===== config.mk =====
export PLATFORM = asap7
export DESIGN_NAME = bist_read_pipe
export DESIGN_NICKNAME = d
export VERILOG_FILES = /design/src/rtl/sram_bist_checker_read_pipe.sv
export SDC_FILE = /design/constraint.sdc
export NUM_CORES = 1
export LEC_CHECK = 0
export BUFFER_PORTS_ARGS = -buffer_cell BUFx2_ASAP7_75t_R
export CAP_MARGIN = 5
export CELL_PAD_IN_SITES_DETAIL_PLACEMENT = 1
export CELL_PAD_IN_SITES_GLOBAL_PLACEMENT = 2
export CORE_MARGIN = 1
export CORE_UTILIZATION = 28
export CORNER = TC
export DETAILED_ROUTE_END_ITERATION = 16
export PLACE_DENSITY = 0.76
export SYNTH_ARGS = -nofsm -noshare
export SYNTH_HDL_FRONTEND = slang
export SYNTH_SLANG_ARGS = --single-unit

===== constraint.sdc =====
# times in ps, capacitances in fF
create_clock -name clk -period 96 [get_ports clk]
set_input_delay 9.6 -clock clk [delete_from_list [all_inputs] [get_ports clk]]
set_output_delay 9.6 -clock clk [all_outputs]
set_load 2 [all_outputs]

===== src/rtl/sram_bist_checker_read_pipe.sv =====
// bist_read_pipe: delay line carrying {valid, expected, addr} for each issued
// read so the expected value lines up with SRAM read data.
// Ports:
//   clk, rst_n             clock, synchronous active-low reset (clears valids)
//   in_valid/expected/addr entry loaded every cycle at stage 0
//   out_valid/expected/addr last stage (compare point)
//   empty                  no valid entry anywhere in the line
module bist_read_pipe #(
    parameter int DEPTH      = 2,
    parameter int DATA_WIDTH = 32,
    parameter int ADDR_WIDTH = 8
) (
    input  logic                  clk,
    input  logic                  rst_n,
    input  logic                  in_valid,
    input  logic [DATA_WIDTH-1:0] in_expected,
    input  logic [ADDR_WIDTH-1:0] in_addr,
    output logic                  out_valid,
    output logic [DATA_WIDTH-1:0] out_expected,
    output logic [ADDR_WIDTH-1:0] out_addr,
    output logic                  empty
);

    logic [DEPTH-1:0]      valid_q;
    logic [DATA_WIDTH-1:0] exp_q  [DEPTH];
    logic [ADDR_WIDTH-1:0] addr_q [DEPTH];

    always_ff @(posedge clk) begin
        if (!rst_n) begin
            valid_q <= '0;
        end else begin
            valid_q <= {valid_q[DEPTH-2:0], in_valid};
        end
    end

    // Payload is only meaningful under its valid bit, so it needs no reset.
    always_ff @(posedge clk) begin
        exp_q[0]  <= in_expected;
        addr_q[0] <= in_addr;
        for (int i = 1; i < DEPTH; i++) begin
            exp_q[i]  <= exp_q[i-1];
            addr_q[i] <= addr_q[i-1];
        end
    end

    assign out_valid    = valid_q[DEPTH-1];
    assign out_expected = exp_q[DEPTH-1];
    assign out_addr     = addr_q[DEPTH-1];
    assign empty        = ~|valid_q;

endmodule


# ---- Word level (Yosys, flattened, before mapping)
# Memories as Yosys holds them, arrays and structs flattened.
# Cells that the tools add are included.
# W data, S select, Z words.
dict set report word_totals {
  register_bits 2
  latchBits 0
  ramBits 80
  romBits 0
  output_inout_bits 42
  wordCells 5
  memories 2
}
dict set report op_classes {
  add_sub_neg 0
  multipliers 0
  n_div 0
  magnitude_cmp 0
  n_eq_ne 0
  shifts 0
  muxes 0
  bitwise 0
  n_reduce_logical 2
}
# name depth word_bits read_ports rd_clocked_by_memory_dff wr line
set mem_list {}
lappend mem_list {exp_q 2 32 2 0 2 25} ;# logic [DATA_WIDTH-1:0] exp_q [DEPTH];
lappend mem_list {addr_q 2 8 2 0 2 26} ;# logic [ADDR_WIDTH-1:0] addr_q [DEPTH];
# op n
set op_table {}
lappend op_table {{$reduce_or A2 Y1} 1}
lappend op_table {{$logic_not A1 Y1} 1}

# ---- Longest topological paths before layout
dict set report depth {
  depth_word 2
  depth_mapped 2
  depth_no_buf 2
}

# ---- Worst setup path before layout
# OpenSTA, ideal clock, no wires.
dict set report synth_timing {
  path_type {register to register}
  from {register valid_q[0]}
  to {register valid_q[1]}
  setup_time_ps 14.2
  t_arrival_ps 79.0
  required_ps 81.8
  slack_ps 2.9
  stages_incl_launch_ff 3
  n_path_buf 0
  period_less_slack_ps 93.1
  path_cell_list {DFFHQNx1 > INVx2 > AND2x4}
}
# element line
set synth_rtl {}
lappend synth_rtl {{from (decl)} 24} ;# logic [DEPTH-1:0] valid_q;
lappend synth_rtl {{from (signal assigned)} 32} ;# valid_q <= {valid_q[DEPTH-2:0], in_valid};
# No word-level cell between the ends.

# ---- Final worst setup path
dict set report layout_timing {
  from {register valid_q[0]}
  to {output empty}
}
dict set report layout_between {
  elab_chain_cells 2
}
# element line
set layout_rtl {}
lappend layout_rtl {{$reduce_or A2 Y1} 49} ;# assign empty = ~|valid_q;
lappend layout_rtl {{$logic_not A1 Y1} 49}
lappend layout_rtl {{to (decl)} 21} ;# output logic empty
# No other way between the ends.

==> out/results.tsv <==
stage	metric	value	unit
sta	Rel. slew slack	0.870	
hold_path	Hold Crit Depth	5	
synthesis	mapped cell area	30.7	um^2
worst_setup_path	Worst R2R Setup Slack	-21	ps
power_and_ir_drop	Pleak	44.3	nW
finish	Final Util	0.495	
power_and_ir_drop	Max IR drop VDD	13.6	mV
clock_tree	root buffer cell	BUFx2	
placed_design	Final Wtd Congestion	0.516	
synthesis	syn_nets	250	
finish	area of the multi-input gates	0.321	um^2
floorplan	Core Area	107	um^2
sta	fmax	5480	MHz
detailed_routing	M3 routed WL	364	um
job	max cap viols	0	
placed_design	PortBufs	84	
clock_tree	CTS Buf Count	9	
finish	area growth from synthesis to layout	72.2	%
synthesis	Cell variety after synth	6	
clock_tree	Sink Count	82	
detailed_routing	vias per cell	4.12	
detailed_routing	Routed Antenna Nets	0	
detailed_routing	final WL	701	um
hold_path	HP Start	in_expected[30]	
worst_setup_path	crit path launch	valid_q[0]	
worst_setup_path	CP Class	reg2out	
finish	Register Area	23.9	um^2
detailed_routing	WL/cell	1.30	um
sta	skew final	6.61	ps
finish	fillers	760	
worst_setup_path	Max FO, Critical Path	2	
worst_setup_path	critical path launch point type	flip-flop	
synthesis	Syn Area/Cell	0.149	um^2
grt	first-pass GRT wire length	831	um
grt	largest net degree at the start of global routing	14	
grt	Total Routing Usage GR	0.0448	
worst_setup_path	CP peak stage delay	62	ps
sta	RSZ-0062 raised after global routing	true	
detailed_routing	max layer used	M5	
worst_setup_path	Crit path required time	86	ps
sta	Final Cycle Share	1.90	
floorplan	Die X	12.5	um
finish	NumNets Final	502	
synthesis	Ys Warns	1	
floorplan	IO Pins	85	
sta	Least-Margin Pin Slew	41.5	ps
status	failing checks	setup timing	
sta	Setup Total Neg Slack	-2802	ps
finish	ant diodes	0	
detailed_routing	via count	2224	
hold_path	Worst Hold End	exp_q[0][30]	
clock_tree	TritonCTS clock tree	done	
worst_setup_path	Worst EP arrival	173	ps
synthesis	Yosys reg bits	82	
worst_setup_path	Reg2Reg Depth	3	
detailed_routing	routed wl M4	72	um
detailed_routing	drt drc	0	
worst_setup_path	worst-path cell chain	AND2x2, BUFx3	
finish	share of layout cells above drive strength 1	0.649	
synthesis	Cells after Synth	207	
worst_setup_path	Critical-path top delay cell	DFFHQNx1	
clock_tree	Worst-path clk slew	37	ps
clock_tree	Clock H-tree levels	3	
sta	final hold vios	0	
floorplan	Rows	38	
sta	setup ws final	-86.4	ps
clock_tree	CTS Buffer Depth	2	
placed_design	post-DP HPWL	330	um
sta	crit path time final	182	ps
floorplan	initial core utilization	0.288	
status	status	complete, but fails checks	
floorplan	Chip Height	12.5	um
power_and_ir_drop	PD cells	36200	nW/um^2
synthesis	sequential area share after synthesis	0.778	
sta	Final Max Tran Viols	0	
detailed_routing	WL M2	217	um
grt	vias in the first global route	2015	
floorplan	die area	156	um^2
sta	final setup violation count	43	
detailed_routing	DR iter-0 viols	11	
worst_setup_path	r2r endpoint	valid_q[1]	
clock_tree	Clock Latency Late Sink	67	ps
worst_setup_path	reg2reg start	valid_q[0]	
detailed_routing	drt first pass iters	2	
hold_path	Worst Hold Class	in2reg	
grt	gr ovfl total	0	
worst_setup_path	Worst setup EP type	output port	
## critical path, delay by kind of cell, from the launching register on
kind / cells / cell delay [ps]
buffers and inverters: 1 / 19
flip-flops: 1 / 62
AND/OR/NAND/NOR: 1 / 27
## cells in the mapped netlist
| library cell | number | area [um^2] |
|---|---|---|
| AND2x2 | 2 | 0.175 |
| INVx1 | 81 | 3.54 |
| INVx2 | 1 | 0.0583 |
| AND2x4 | 1 | 0.146 |
| BUFx2 | 40 | 2.92 |
| DFFHQNx1 | 82 | 23.9 |
## routing by layer
| layer | global-route usage | vias to the layer above |
|---|---|---|
| M1 | - | 1006 |
| M2 | 0.0671 | 1055 |
| M3 | 0.0889 | 110 |
| M4 | 0.0369 | 53 |
| M5 | 0.0292 | 0 |
| M6 | 0 | 0 |
| M7 | 0 | - |
## metrics by stage
step           hold slack, ps  total power, mW  std cells  cell area, um^2  worst slack [ps]
6_report                 7.26             1.92        540             53.0             -86.4
5_1_grt                -0.778             1.98        540             53.0             -96.8
4_1_cts                 -31.6             1.86        445             46.0             -83.9
3_5_place_dp             15.3             1.16        327             36.2             -13.2
3_3_place_gp             15.2             1.16        327             36.2             -11.7
2_1_floorplan           -1.01             1.12        207             30.7              2.86
## area by class of cell
cell class	instances	area share
clock buffers	14	0.0311
flip-flops and latches	82	0.452
inverters	82	0.0680
clock inverters	2	0.00275
well taps	76	0.0419
multi-input cells	3	0.00606
repair buffers	281	0.399
## flip-flops by register name, indices dropped and copies added (netlist names)
name / count
exp_q: 64
valid_q: 2
addr_q: 16
## worst max path at each step
stage | to | slack, ps | depth (start not counted)
floorplan | valid_q[1] | 3 | 2
global placement | empty | -12 | 2
detailed placement | empty | -13 | 2
CTS | empty | -84 | 2
global route | empty | -97 | 2
finish | empty | -86 | 2
## where the power goes
group	switching [mW]	internal, mW
clock network	0.339	0.305
registers	0.0159	1.01
logic	0.0840	0.166
## cells in the final DEF, fill, tap and decap left out, drive strengths merged
| master | instances |
|---|---|
| DFFHQN | 82 |
| AND2 | 3 |
| BUF | 295 |
| INV | 84 |
## kinds of logic (layout without fill, tap and decap cells)
group,after synthesis,in the layout,synth area share
DFF,82,82,0.778
buffers and inverters,122,379,0.212
and+or+nand+nor,3,3,0.0104
## what timing repair did
item,in CTS,in global routing
resized for setup,42,0
endpoints found under the hold margin,42,41
endpoints found under the setup margin,43,43
hold buffers,101,95
pin swaps,1,1
setup buffers,1,0
No activity file was read; power rests on OpenSTA's default activity.
